==> config.mk <==
export PLATFORM = asap7
export DESIGN_NAME = seg_scan_driver
export DESIGN_NICKNAME = d
export VERILOG_FILES = /design/src/rtl/seg_scan_driver.sv
export SDC_FILE = /design/constraint.sdc
export NUM_CORES = 1
export LEC_CHECK = 0
export BUFFER_PORTS_ARGS = -buffer_cell BUFx4_ASAP7_75t_R
export CORE_ASPECT_RATIO = 1.5
export CORE_MARGIN = 1
export CORE_UTILIZATION = 39
export CORNER = BC
export DETAILED_ROUTE_END_ITERATION = 16
export SKIP_CTS_REPAIR_TIMING = 1
export SYNTH_ARGS = -nofsm -noshare
export SYNTH_HDL_FRONTEND = slang
export SYNTH_SLANG_ARGS = --single-unit
==> constraint.sdc <==
# times in ps, capacitances in fF
create_clock -name clk -period 470 [get_ports clk]
set_input_delay 47 -clock clk [delete_from_list [all_inputs] [get_ports clk]]
set_output_delay 47 -clock clk [all_outputs]
set_load 1 [all_outputs]
==> src/rtl/seg_scan_driver.sv <==
// Four-digit seven-segment scan driver. A loaded word is held in staging and moves to the
// displayed shadow at a frame boundary. Every digit change is followed by a blanking gap.
module seg_scan_driver #(
  parameter int unsigned BLANK_CYC = 15,
  parameter bit          LZS       = 1'b1
) (
  input  logic        clk,
  input  logic        rst,
  input  logic [1:0]  sel,
  input  logic        en,
  input  logic        load,
  input  logic [15:0] value,
  input  logic [3:0]  dp,
  output logic [3:0]  an,
  output logic [6:0]  seg,
  output logic        dp_n,
  output logic        pending,
  output logic        upd_ack
);

  localparam logic [7:0] BlankInit = 8'(BLANK_CYC);

  logic [1:0]  sel_q, sel_d;
  logic [7:0]  cnt_q, cnt_d;
  logic [15:0] stage_v_q, stage_v_d, shad_v_q, shad_v_d;
  logic [3:0]  stage_dp_q, stage_dp_d, shad_dp_q, shad_dp_d;
  logic        pending_q, pending_d;
  logic        upd_ack_q, upd_ack_d;
  logic [3:0]  an_q, an_d;
  logic [6:0]  seg_q, seg_d;
  logic        dp_n_q, dp_n_d;

  logic        sel_change, frame;
  logic [3:0]  digit;
  logic [3:0]  supp;

  // Active-low {g,f,e,d,c,b,a} hex decode.
  function automatic logic [6:0] decode(input logic [3:0] d);
    logic [6:0] s;
    unique case (d)
      4'h0: s = 7'h40;
      4'h1: s = 7'h79;
      4'h2: s = 7'h24;
      4'h3: s = 7'h30;
      4'h4: s = 7'h19;
      4'h5: s = 7'h12;
      4'h6: s = 7'h02;
      4'h7: s = 7'h78;
      4'h8: s = 7'h00;
      4'h9: s = 7'h10;
      4'hA: s = 7'h08;
      4'hB: s = 7'h03;
      4'hC: s = 7'h46;
      4'hD: s = 7'h21;
      4'hE: s = 7'h06;
      default: s = 7'h0E;
    endcase
    return s;
  endfunction

  assign sel_change = (sel != sel_q);
  assign frame      = sel_change && (sel == 2'b00);
  assign digit      = shad_v_q[{sel_q, 2'b00} +: 4];

  // A digit is a leading zero when it and every higher digit are zero; digit 0 always shows.
  always_comb begin
    supp    = 4'b0000;
    supp[3] = LZS && (shad_v_q[15:12] == 4'h0);
    supp[2] = supp[3] && (shad_v_q[11:8] == 4'h0);
    supp[1] = supp[2] && (shad_v_q[7:4] == 4'h0);
  end

  always_comb begin
    sel_d      = sel_q;
    cnt_d      = cnt_q;
    stage_v_d  = stage_v_q;
    stage_dp_d = stage_dp_q;
    shad_v_d   = shad_v_q;
    shad_dp_d  = shad_dp_q;
    pending_d  = pending_q;
    upd_ack_d  = 1'b0;
    an_d       = 4'hF;
    seg_d      = 7'h7F;
    dp_n_d     = 1'b1;

    if (load) begin
      stage_v_d  = value;
      stage_dp_d = dp;
      if (frame) begin
        // Load on the boundary bypasses staging entirely.
        shad_v_d  = value;
        shad_dp_d = dp;
        pending_d = 1'b0;
        upd_ack_d = 1'b1;
      end else begin
        pending_d = 1'b1;
      end
    end else if (frame && pending_q) begin
      shad_v_d  = stage_v_q;
      shad_dp_d = stage_dp_q;
      pending_d = 1'b0;
      upd_ack_d = 1'b1;
    end

    if (sel_change) begin
      sel_d = sel;
      cnt_d = BlankInit;
    end else if (cnt_q != 8'd0) begin
      cnt_d = cnt_q - 8'd1;
    end else if (en) begin
      an_d   = ~(4'b0001 << sel_q);
      seg_d  = supp[sel_q] ? 7'h7F : decode(digit);
      dp_n_d = ~shad_dp_q[sel_q];
    end
  end

  always_ff @(posedge clk or negedge rst) begin
    if (!rst) begin
      sel_q      <= 2'b00;
      cnt_q      <= BlankInit;
      stage_v_q  <= 16'h0000;
      stage_dp_q <= 4'h0;
      shad_v_q   <= 16'h0000;
      shad_dp_q  <= 4'h0;
      pending_q  <= 1'b0;
      upd_ack_q  <= 1'b0;
      an_q       <= 4'hF;
      seg_q      <= 7'h7F;
      dp_n_q     <= 1'b1;
    end else begin
      sel_q      <= sel_d;
      cnt_q      <= cnt_d;
      stage_v_q  <= stage_v_d;
      stage_dp_q <= stage_dp_d;
      shad_v_q   <= shad_v_d;
      shad_dp_q  <= shad_dp_d;
      pending_q  <= pending_d;
      upd_ack_q  <= upd_ack_d;
      an_q       <= an_d;
      seg_q      <= seg_d;
      dp_n_q     <= dp_n_d;
    end
  end

  assign an      = an_q;
  assign seg     = seg_q;
  assign dp_n    = dp_n_q;
  assign pending = pending_q;
  assign upd_ack = upd_ack_q;

endmodule
# --- Yosys cells after proc, flatten, opt, wreduce, memory -nomap -nowiden ---
# Memory sizes are Yosys's and may differ from the RTL's.
# Cells that the tools add are included.
op_classes:
  addsub: 1
  n_lt_le_gt_ge: 1
  n_eq_ne: 2
  shifts: 2
  n_mux: 28
  n_bitwise: 2
  n_reduce_logical: 12
op_table:
  columns: ["cell", "n"]
  rows:
  - ["two-way mux 16 bit", 3]
  - ["two-way mux 7 bit", 4]
  - ["two-way mux 4 bit", 6]
  - ["two-way mux 8 bit", 2]
  - ["indexed part select 16 x 5 -> 4 bit", 1]
  - ["logical NOT 4 bit", 3]
  - ["two-way mux 1 bit", 11]
  - ["nonzero test 8 bit", 1]
  - ["subtractor 8 x 1 -> 8 bit (second input constant)", 1]
  - ["binary-select mux 1 bit (select 2 bit)", 2]
  - ["logical AND 1 bit", 4]
  - ["NOT 4 bit", 1]
  - ["nonzero test 2 bit", 2]
  - ["<< shifter 1 x 2 -> 4 bit (first input constant)", 1]
  - ["less-than comparator 2 x 3 -> 1 bit (second input constant)", 1]
  - ["logical NOT 2 bit", 1]
  - ["!= test 2 x 1 -> 1 bit (second input constant)", 1]
  - ["!= test 2 bit", 1]
  - ["AND reduction 2 bit", 1]
  - ["NOT 1 bit", 1]
word_totals:
  register_bits: 64
  romBits: 112
  word_cells: 60
  memories: 1
memory_table:
  columns: ["memory", "depth", "word_bits", "read_ports", "rd_clocked_by_memory_dff", "wr", "line", "source"]
  rows:
  - ["(no name shown)", 16, 7, 1, 0, 0, "40", "unique case (d)"]

# --- Depth between registers and ports, before layout ---
# Gate-level depths: netlist of run 1.
logic_depth:
  word_depth: 9
  depth_mapped: 8
  mapped_depth_nobuf: 6

# --- Worst setup path after synthesis of run 1 ---
# OpenSTA, ideal clock, no wires.
synth_path:
  path_type: "reg-to-reg"
  start: "reg sel_q[1]"
  end: "reg seg_q[2], in the netlist seg[2]"
  setup_ps: 14.8
  arrival_time_ps: 192.8
  required_ps: 455.2
  setup_slack_ps: 262.3
  path_stages_with_launch: 9
  path_buffers: 2
  synth_period_minus_slack_ps: 207.7
  cell_sequence: "DFFASRHQNx1 > BUFx6f > NAND2x1 > OA211x2 > AO21x2 > BUFx6f > OR3x1 > OAI21x1 > AO221x2"
synth_between:
  elab_chain_cells: 6
  elab_cells_between_ends: 9
  cone_classes: "eq/ne: 1; shift: 1; mux: 6; memory: 1"
synth_lines:
  columns: ["item", "line", "source"]
  rows:
  - ["from (decl)", "23", "logic [1:0] sel_q, sel_d;"]
  - ["from (signal assigned)", "131", "sel_q <= sel_d;"]
  - ["indexed part select 16 x 5 -> 4 bit or binary-select mux 1 bit (select 2 bit) (tied branches)", "63, 112", null]
  - ["memory (16 x 7 bit) or two-way mux 1 bit (tied branches)", null, null]
  - ["two-way mux 7 bit", "112", "seg_d = supp[sel_q] ? 7'h7F : decode(digit);"]
  - ["two-way mux 7 bit", "110", "end else if (en) begin"]
  - ["two-way mux 7 bit", "108", "end else if (cnt_q != 8'd0) begin"]
  - ["two-way mux 7 bit *", "105", "if (sel_change) begin"]
  - ["net seg_d[2]", "30", "logic [6:0] seg_q, seg_d;"]
  - ["to (signal assigned)", "140", "seg_q <= seg_d;"]
  - ["to (decl)", "30", null]
# The timed path passes the listed nets; every way through them passes the cells marked *. The select of a mux whose other input is x is not followed.
# A chain may end at the register's enable or synchronous reset.

# --- Final worst setup path of run 1 ---
layout_path:
  start: "reg sel_q[1]"
  end: "reg shad_v_q[10]"
layout_between:
  elab_chain_cells: 5
  elab_cells_between_ends: 6
  cone_classes: "eq/ne: 2; reduce/logical: 4"
layout_lines:
  columns: ["item", "line", "source"]
  rows:
  - ["!= test 2 bit *", "61", "assign sel_change = (sel != sel_q);"]
  - ["logical AND 1 bit *", "62", "assign frame = sel_change && (sel == 2'b00);"]
  - ["logical AND 1 bit", "98", "end else if (frame && pending_q) begin"]
  - ["nonzero test 2 bit (no source line)", null, null]
  - ["AND reduction 2 bit (no source line) *", null, null]
  - ["to (signal assigned)", "135", "shad_v_q <= shad_v_d;"]
  - ["to (decl)", "25", "logic [15:0] stage_v_q, stage_v_d, shad_v_q, shad_v_d;"]
# Mark *: on every way between the ends. The rest lies on a longest branch, timed or not.

==> results.tsv, run 1 <==
metric	value	unit
CTS tree	done	
first-pass GRT wire length	1.22	mm
PortBufs	39	
post-route ant nets	0	
die width	10.8	um
TNS Setup	0	ps
run status	finished clean	
Top Family by Delay on Critical Path	compound AO/OA/AOI/OAI gates	
Layout Nets	418	
CP Max Fanout	33	
vias in the first global route	2635	
Placed Area	53.6	um^2
RSZ-0062 raised after global routing	no	
max-slew violations	0	
WHS Endpoint	sel_q[0]	
Slowest-stage cell, CP	AO221x1	
Layout Skew	2.86	ps
max_slew headroom	39.5	%
syn_area_per_cell	0.154	um^2
Power Total	0.492	mW
critical path type	flop to flop	
Max Clk Rate	3.54	GHz
cell area after synthesis	45.5	um^2
Max Cap Viol	0	
Clock Tree Buf Depth	2	
Tmin final	283	ps
Final Cycle Share	60.2	%
die area	165	um^2
Synth async-reset ratio	100	%
Synth top area share	53.4	%
crit-path cells	AO221x1 -> INVx2 -> OA21x2	
WL final	728	um
Peak supply drop	1.82	mV
r2r startpoint	sel_q[1]	
Syn-to-layout area delta	22.1	%
core area	113	um^2
1st-iter DRT viols	37	
Initial Util	40.1	%
synthesized instance count	296	
drt first pass iters	3	
vias post-DR	2801	
most common cell in the netlist	DFFASRHQNx1	
Seq/Total Area, Yosys	53.4	%
area leader, netlist	DFFASRHQNx1	
# H-tree levels	3	
worst path required time	501	ps
R2R setup slack	187	ps
Worst setup EP type	flop	
overall routing resource usage	5.90	%
worst path buffer plus inverter count	1	
Pwr Density	8860	mW/mm^2
Min-Delay Startpoint	sel[0]	
kind of start point of the critical path	flop	
Ant. Diodes	0	
drc violations	0	
row cnt	48	
Setup violations, final	0	
final hold violation count	0	
largest net degree at the start of global routing	65	
clk slew on worst S/H paths	16	ps
fill cell count	615	
Final Instance Count excl. Fillers	493	
routed vias/inst	5.68	
CTS Buf Count	9	
post-route cell area	55.5	um^2
Post-synth top cells	DFFASRHQNx1, INVx1, AO21x1, NOR2x1, NAND2x1	
Die Y	15.2	um
grt total ovfl	0	
CTS root buffer	BUFx4	
Warnings, synthesis	1	
top post-synthesis cells by area	DFFASRHQNx1, AO21x1, NOR2x1	
leakage	28.2	nW
latest clock arrival within the worst-skew pair	46	ps
I/O pin count	40	
Largest stage delay, worst path	105	ps
Wirelength per Cell	1.48	um
top_reg_cell synth	DFFASRHQNx1	
Reg2Reg Depth	3	
post-synthesis cell type count	34	
worst min path class	primary input to flop	
share of layout cells above drive strength 1	34.0	%
CP Data Arrival Time	314	ps
Worst Tran Pin Value	194	ps
Worst R2R End	shad_v_q[10]	
Sink Count	64	
DP HPWL	531	um
WHS Path Cells	1	
#FFs+latches synth	64	
placed cell count	477	
Routability Congestion	0.503	
-- worst register-to-register path, stage by stage (launching register included) --
cell,delay [ps]
DFFASRHQNx1,93
AO221x1,106
INVx2,46
OA21x2,24
-- layer usage --
metal / part of all wire (%) / wire length, um / track usage, % / up-vias
M7: 0 / 0 / 0 / -
M4: 6.0 / 44 / 2.20 / 31
M3: 52 / 382 / 12.1 / 91
M1: - / - / - / 1099
M2: 37 / 270 / 12.0 / 1580
M5: 4.1 / 30 / 2.65 / 0
M6: 0 / 0 / 0 / 0
-- sequential cells by signal, indices dropped and copies added, names as in the netlist, 2 cells and up --
| register | cells |
|---|---|
| shad_v_q | 16 |
| stage_v_q | 16 |
| cnt_q | 8 |
| seg | 7 |
| an | 4 |
| shad_dp_q | 4 |
| stage_dp_q | 4 |
| sel_q | 2 |
-- through the flow --
step	worst slack (ps)	hold slack, ps	util [%]
2_1_floorplan	262	21.2	-
3_3_place_gp	193	48.0	47.3
3_5_place_dp	190	47.4	47.3
4_1_cts	187	5.05	49.0
5_1_grt	178	3.33	49.0
6_report	187	6.07	49.0
-- cell usage in the layout, fill, tap and decap left out, drive strengths merged --
master,synthesis,final
AND5,2,2
AND2,10,10
XOR2,3,3
OA22,2,2
AO221,7,7
AO21,31,31
INV,32,33
DFFASRHQN,64,64
MAJ,1,1
OR3,7,7
BUF,17,54
AND3,6,6
NOR3,1,1
OA21,24,24
OR2,14,14
AND4,3,3
AOI21,2,2
XNOR2,2,2
TIEHI,1,64
NOR2,28,28
OAI21,2,2
NAND2,27,27
OA211,10,10
-- cells by family (layout without fill, tap and decap cells) --
family | after synthesis | after routing | synth area share, %
compound gates | 78 | 78 | 18.1
xor+xnor | 5 | 5 | 1.80
fa+ha+maj | 1 | 1 | 0.289
buf+inv | 49 | 87 | 6.19
flops | 64 | 64 | 53.4
other cells | 1 | 64 | 0.0962
simple gates | 98 | 98 | 20.2
-- how the worst max path moves through the flow --
| stage | startpoint | to | slack (ps) | cells past startpoint |
|---|---|---|---|---|
| finish | sel_q[1] | shad_v_q[10] | 187 | 3 |
| global route | sel_q[1] | shad_v_q[10] | 178 | 3 |
| CTS | sel_q[1] | shad_v_q[10] | 187 | 3 |
| detailed placement | sel_q[1] | shad_v_q[14] | 190 | 3 |
| global placement | sel_q[1] | shad_v_q[14] | 193 | 3 |
| floorplan | sel_q[1] | seg[2] | 262 | 8 |
-- report_power, final --
group | internal, mW | leakage [nW] | switching (mW) | total (mW)
clock | 0.0974 | 1.55 | 0.0718 | 0.169
combinational | 0.0555 | 18.9 | 0.0534 | 0.109
sequential | 0.197 | 7.71 | 0.0173 | 0.214
total | 0.349 | 28.2 | 0.142 | 0.492
-- cell type report --
type	count	area, um^2	share of cell area (%)
well taps	96	2.80	5.04
multi-input cells	182	18.4	33.1
repair buffers	39	3.98	7.17
inverters	32	1.41	2.55
tie cells	64	2.80	5.04
clock buffers	15	1.84	3.31
clock inverters	1	0.0729	0.131
flip-flops and latches	64	24.3	43.7
No activity file was read; power rests on OpenSTA's default activity.
==> inputs of run 2 (changes only) <==
==> constraint.sdc (replaced) <==
# times in ps, capacitances in fF
create_clock -name clk -period 281 [get_ports clk]
set_input_delay 28.1 -clock clk [delete_from_list [all_inputs] [get_ports clk]]
set_output_delay 28.1 -clock clk [all_outputs]
set_load 1 [all_outputs]
==> run 2 against run 1 <==
  * The run now ends with hold timing unresolved
  * Sequential cell count unchanged
  * Non-clock buffer count increased by 26
  * Sequential share of layout area decreased by 1.2 points
  * Cell count increased by 5.3%
  * Die area unchanged
==> results.tsv, run 2 (synthesized netlist as in run 1, its figures left out) <==
metric	value	unit	change
die area	165	um^2	unchanged
Top Family by Delay on Critical Path	compound AO/OA/AOI/OAI gates		
worst path buffer plus inverter count	1		unchanged
Tmin final	245	ps	-37.5 ps
DP HPWL	528	um	-0.40%
CTS Buf Count	9		unchanged
latest clock arrival within the worst-skew pair	46	ps	about the same
post-route cell area	57.1	um^2	+2.9%
failing checks	hold timing		
max-slew violations	0		unchanged
Layout Skew	3.24	ps	+0.375 ps
worst path required time	314	ps	-188 ps
Pwr Density	13800	mW/mm^2	+56%
drc violations	0		unchanged
core area	113	um^2	unchanged
fill cell count	597		-2.9%
Syn-to-layout area delta	25.6	%	
CTS tree	done		
WL final	731	um	+0.41%
overall routing resource usage	5.96	%	+0.059 points
kind of start point of the critical path	flop		
1st-iter DRT viols	85		+130%
Placed Area	53.8	um^2	+0.33%
clk slew on worst S/H paths	17	ps	about the same
r2r startpoint	sel_q[0]		
Largest stage delay, worst path	69	ps	-35 ps
vias in the first global route	2716		+3.1%
worst min path class	primary input to async pin		
grt total ovfl	0		unchanged
largest net degree at the start of global routing	65		unchanged
vias post-DR	2874		+2.6%
leakage	29.1	nW	+3.1%
hold_ws	-3.95	ps	-10.0 ps
Worst Tran Pin Value	212	ps	+18.1 ps
die width	10.8	um	unchanged
routed vias/inst	5.54		-2.5%
crit-path cells	INVx1 -> OA211x2 -> AO21x2 -> OR3x1 -> OAI21x1 -> AO221x2		
first-pass GRT wire length	1.25	mm	+2.1%
Clock Tree Buf Depth	2		unchanged
Peak supply drop	3.42	mV	+87%
CTS root buffer	BUFx4		
I/O pin count	40		unchanged
row cnt	48		unchanged
run status	finished with violations		
Ant. Diodes	0		unchanged
TNS Setup	0	ps	unchanged
Setup violations, final	0		unchanged
Die Y	15.2	um	unchanged
drt first pass iters	2		-1
Reg2Reg Depth	6		+3
Routability Congestion	0.502		-0.14%
Largest regs	shad_v_q: 16 flops, stage_v_q: 16 flops, cnt_q: 8 flops		
# H-tree levels	3		unchanged
Worst R2R End	seg[2]		
Worst setup EP type	flop		
max_slew headroom	33.9	%	-5.7 points
Layout Nets	444		+6.2%
Max Clk Rate	4.08	GHz	+15%
Final Cycle Share	87.3	%	+27 points
PortBufs	39		unchanged
critical path type	flop to flop		
CP Data Arrival Time	278	ps	-36 ps
Wirelength per Cell	1.41	um	-4.6%
final hold violation count	10		+10
Max Cap Viol	0		unchanged
CP Max Fanout	13		-61%
Sink Count	64		unchanged
share of layout cells above drive strength 1	38.1	%	+4.1 points
R2R setup slack	36	ps	-151 ps
post-route ant nets	0		unchanged
RSZ-0062 raised after global routing	no		
Initial Util	40.1	%	unchanged
most frequent cells in the layout	DFFASRHQNx1, TIEHIx1, BUFx4, INVx1, AO21x1		
Slowest-stage cell, CP	DFFASRHQNx1		
==> run 2: changes by cell type in the layout (fill, tap and decap cells not counted), sizes merged <==
| cell | delta |
|---|---|
| BUF | +21 |
| INV | +5 |
==> run 2: report_power, final <==
part	internal, mW	switching [mW]
registers	0.328	0.0266
clock network	0.106	0.137
logic	0.0980	0.0937
total	0.532	0.257
==> run 2: final cells by class <==
class / count / area (um^2) / share of cell area, %
Clock inverter: 6 / 0.510 / 0.893
Inverter: 32 / 1.41 / 2.48
Tie cell: 64 / 2.80 / 4.90
Sequential cell: 64 / 24.3 / 42.5
Clock buffer: 10 / 1.09 / 1.91
Timing Repair Buffer: 65 / 5.90 / 10.3
Multi-Input combinational cell: 182 / 18.4 / 32.1
Tap cell: 96 / 2.80 / 4.90
==> run 2: metal layers <==
layer  vias up  global-route usage (%)  wire length, um
M7           -                       0                0
M6           0                       0                0
M5           0                    2.47               28
M4          25                    2.55               49
M3          98                    12.1              383
M2        1601                    12.1              270
M1        1150                       -                -
==> run 2: worst max path at each step <==
| stage | startpoint | end | slack, ps | depth (start not counted) |
|---|---|---|---|---|
| floorplan | sel_q[1] | seg[2] | 73 | 8 |
| global placement | sel_q[0] | seg[0] | 42 | 6 |
| detailed placement | sel_q[0] | seg[2] | 39 | 6 |
| CTS | sel_q[0] | seg[0] | 37 | 6 |
| global route | sel_q[0] | seg[2] | 26 | 6 |
| finish | sel_q[0] | seg[2] | 36 | 6 |
==> run 2: metrics by stage <==
stage / total power [mW] / utilization (%) / setup WS, ps / std cells
final: 0.789 / 50.4 / 35.8 / 519
after global routing: 0.817 / 50.4 / 25.6 / 519
after CTS: 0.788 / 48.9 / 37.4 / 495
after detailed placement: 0.548 / 47.4 / 39.2 / 479
after global placement: 0.546 / 47.4 / 42.5 / 479
after floorplan: 0.517 / - / 73.3 / 359
==> inputs of run 3 (changes only) <==
--- a/config.mk
+++ b/config.mk
@@ -5,6 +5,7 @@
 export SDC_FILE = /design/constraint.sdc
 export NUM_CORES = 1
 export LEC_CHECK = 0
+export ABC_AREA = 1
 export BUFFER_PORTS_ARGS = -buffer_cell BUFx4_ASAP7_75t_R
 export CORE_ASPECT_RATIO = 1.5
 export CORE_MARGIN = 1
==> run 3 against run 2 <==
  * The run now ends clean
  * Design area grew 2.5%
  * Sequential share of layout area shrank 1.0 points
  * Clock-buffer cell count grew 4
  * First-iteration DRC count shrank 67%
  * Die area grew 2.3%
  * Sequential power grew 5%
  * Via count shrank 2.4%
  * Power grew 6.4%
  * Synthesized cell count grew 2.7%
  * Routed wire length shrank 0.82%
==> results.tsv, run 3 <==
metric	value	unit	change
run status	finished clean		
Placed Area	55.1	um^2	+2.4%
share of layout cells above drive strength 1	30.4	%	-7.6 points
vias in the first global route	2652		-2.4%
register share of total power	44.6	%	-0.4 points
Top Family by Delay on Critical Path	flip-flops		
Synth top area share	51.9	%	-1.4 points
Worst Tran Pin Value	145	ps	-66.7 ps
max-slew violations	0		unchanged
Final Cycle Share	84.9	%	-2.4 points
Max Clk Rate	4.19	GHz	+2.8%
Peak supply drop	3.33	mV	-2.5%
Synth async-reset ratio	100	%	unchanged
CTS root buffer	BUFx4		
die width	10.9	um	+1.1%
DP HPWL	528	um	-0.11%
worst path buffer plus inverter count	2		+1
top_reg_cell synth	DFFASRHQNx1		
Slowest-stage cell, CP	DFFASRHQNx1		
row cnt	49		+2.1%
Sw Share	31.6	%	-0.93 points
most common cell in the netlist	DFFASRHQNx1		
first-pass GRT wire length	1.22	mm	-2.2%
CP Max Fanout	41		+28
Die Y	15.4	um	+1.2%
Largest stage delay, worst path	61	ps	-9 ps
Sink Count	64		unchanged
Initial Util	39.6	%	-0.47 points
post-route ant nets	0		unchanged
cell area after synthesis	46.7	um^2	+2.8%
Max Cap Viol	0		unchanged
Warnings, synthesis	1		unchanged
crit-path cells	XOR2x2 -> INVx2 -> NOR2x2 -> OR4x1 -> BUFx3 -> NAND2x1 -> OA21x2		
TNS Setup	0	ps	unchanged
Worst setup EP type	flop		
synthesized instance count	304		+2.7%
critical path type	flop to flop		
CTS Buf Count	9		unchanged
kind of start point of the critical path	flop		
PortBufs	39		unchanged
syn_area_per_cell	0.154	um^2	about the same
CP Data Arrival Time	270	ps	-8 ps
CTS tree	done		
hold_ws	2.82	ps	+6.77 ps
vias post-DR	2805		-2.4%
#FFs+latches synth	64		unchanged
Power Total	0.839	mW	+6.4%
Ant. Diodes	0		unchanged
# H-tree levels	3		unchanged
post-route cell area	58.6	um^2	+2.5%
grt total ovfl	0		unchanged
latest clock arrival within the worst-skew pair	46	ps	about the same
Clock Tree Buf Depth	2		unchanged
area leader, netlist	DFFASRHQNx1		
Post-synth top cells	DFFASRHQNx1, NOR2x1, NAND2x1, INVx1, AO21x1		
final core utilization	49.7	%	-0.73 points
Layout Nets	458		+3.2%
WL final	725	um	-0.82%
Setup violations, final	0		unchanged
I/O pin count	40		unchanged
Wirelength per Cell	1.36	um	-3.8%
Switching Power	0.266	mW	+3.4%
drc violations	0		unchanged
cell-internal power	0.574	mW	+7.9%
Routability Congestion	0.508		+1.1%
worst min path class	primary input to flop		
routed vias/inst	5.24		-5.3%
Largest regs	shad_v_q: 16 flops, stage_v_q: 16 flops, cnt_q: 8 flops		
Layout Skew	3.09	ps	-0.143 ps
final hold violation count	0		-10
clock network fraction of design power	30.4	%	-0.3 points
most frequent cells in the layout	DFFASRHQNx1, TIEHIx1, BUFx4, NOR2x1, NAND2x1		
Tmin final	238	ps	-6.74 ps
worst path required time	312	ps	-2 ps
Syn-to-layout area delta	25.3	%	
combinational power share	25.1	%	+0.8 points
RSZ-0062 raised after global routing	no		
max_slew headroom	54.7	%	+21 points
Pwr Density	14300	mW/mm^2	+3.8%
top post-synthesis cells by area	DFFASRHQNx1, NOR2x1, NAND2x1		
Seq/Total Area, Yosys	51.9	%	-1.4 points
largest net degree at the start of global routing	65		unchanged
core area	118	um^2	+4.0%
drt first pass iters	4		+2
overall routing resource usage	5.52	%	-0.44 points
die area	168	um^2	+2.3%
leakage	29.0	nW	-0.28%
1st-iter DRT viols	28		-67%
clk slew on worst S/H paths	15	ps	-2 ps
post-synthesis cell type count	29		-15%
## run 3: cell count changes after synthesis, moves of 4 or more
| cell | previous run | this run |
|---|---|---|
| OA211x2 | 10 | 0 |
| NAND2x2 | 1 | 5 |
| OR2x2 | 14 | 0 |
| BUFx2 | 14 | 6 |
| OAI21x1 | 2 | 10 |
| NOR2x1 | 28 | 47 |
| NAND2x1 | 26 | 39 |
| AO221x2 | 6 | 0 |
| AO21x1 | 29 | 25 |
| OR4x1 | 0 | 4 |
| AOI21x1 | 2 | 9 |
## run 3: cell families after synthesis
family | after synthesis | share of synthesized area, %
xor+xnor | 6 | 2.06
other cells | 1 | 0.0936
compound gates | 70 | 15.4
buf+inv | 46 | 6.80
flops | 64 | 51.9
simple gates | 117 | 23.8
## run 3: final timing paths
path	endpoint	cells after the start	from	slack (ps)
setup / recovery	shad_v_q[2]	7	sel_q[0]	43
hold / removal	stage_dp_q[3]	2	dp[3]	3
setup reg to reg	shad_v_q[2]	7	sel_q[0]	43
hold reg to reg	shad_v_q[3]	2	shad_v_q[3]	49
max in group asynchronous	cnt_q[0]	1	rst	228
min in group asynchronous	cnt_q[4]	1	rst	6
## run 3: per-layer routing
metal | track usage, % | vias up | wire (um)
M7 | 0 | - | 0
M6 | 0 | 0 | 0
M5 | 2.70 | 0 | 35
M4 | 2.22 | 29 | 39
M3 | 11.0 | 85 | 371
M2 | 11.2 | 1535 | 278
M1 | - | 1156 | -
## run 3: power by group through the flow
stage	Sequential, mW	Combinational (mW)	Clock (mW)
final	0.374	0.210	0.255
after global routing	0.377	0.222	0.271
after CTS	0.375	0.204	0.260
after detailed placement	0.382	0.204	0
after global placement	0.382	0.202	0
after floorplan	0.375	0.178	0
## run 3: through the flow
stage / std cells / setup slack [ps]
floorplan: 367 / 82.4
global placement: 495 / 51.5
detailed placement: 495 / 48.2
CTS: 511 / 43.3
global route: 535 / 33.9
finish: 535 / 42.6
## run 3: final cells by class
class | count | area (um^2)
tap | 98 | 2.86
tie | 64 | 2.80
clock buffer | 14 | 1.59
clock inverter | 2 | 0.146
multi-input combinational | 193 | 19.2
sequential | 64 | 24.3
inverter | 32 | 1.49
timing repair buffer | 68 | 6.17
fill | 625 | 59.3
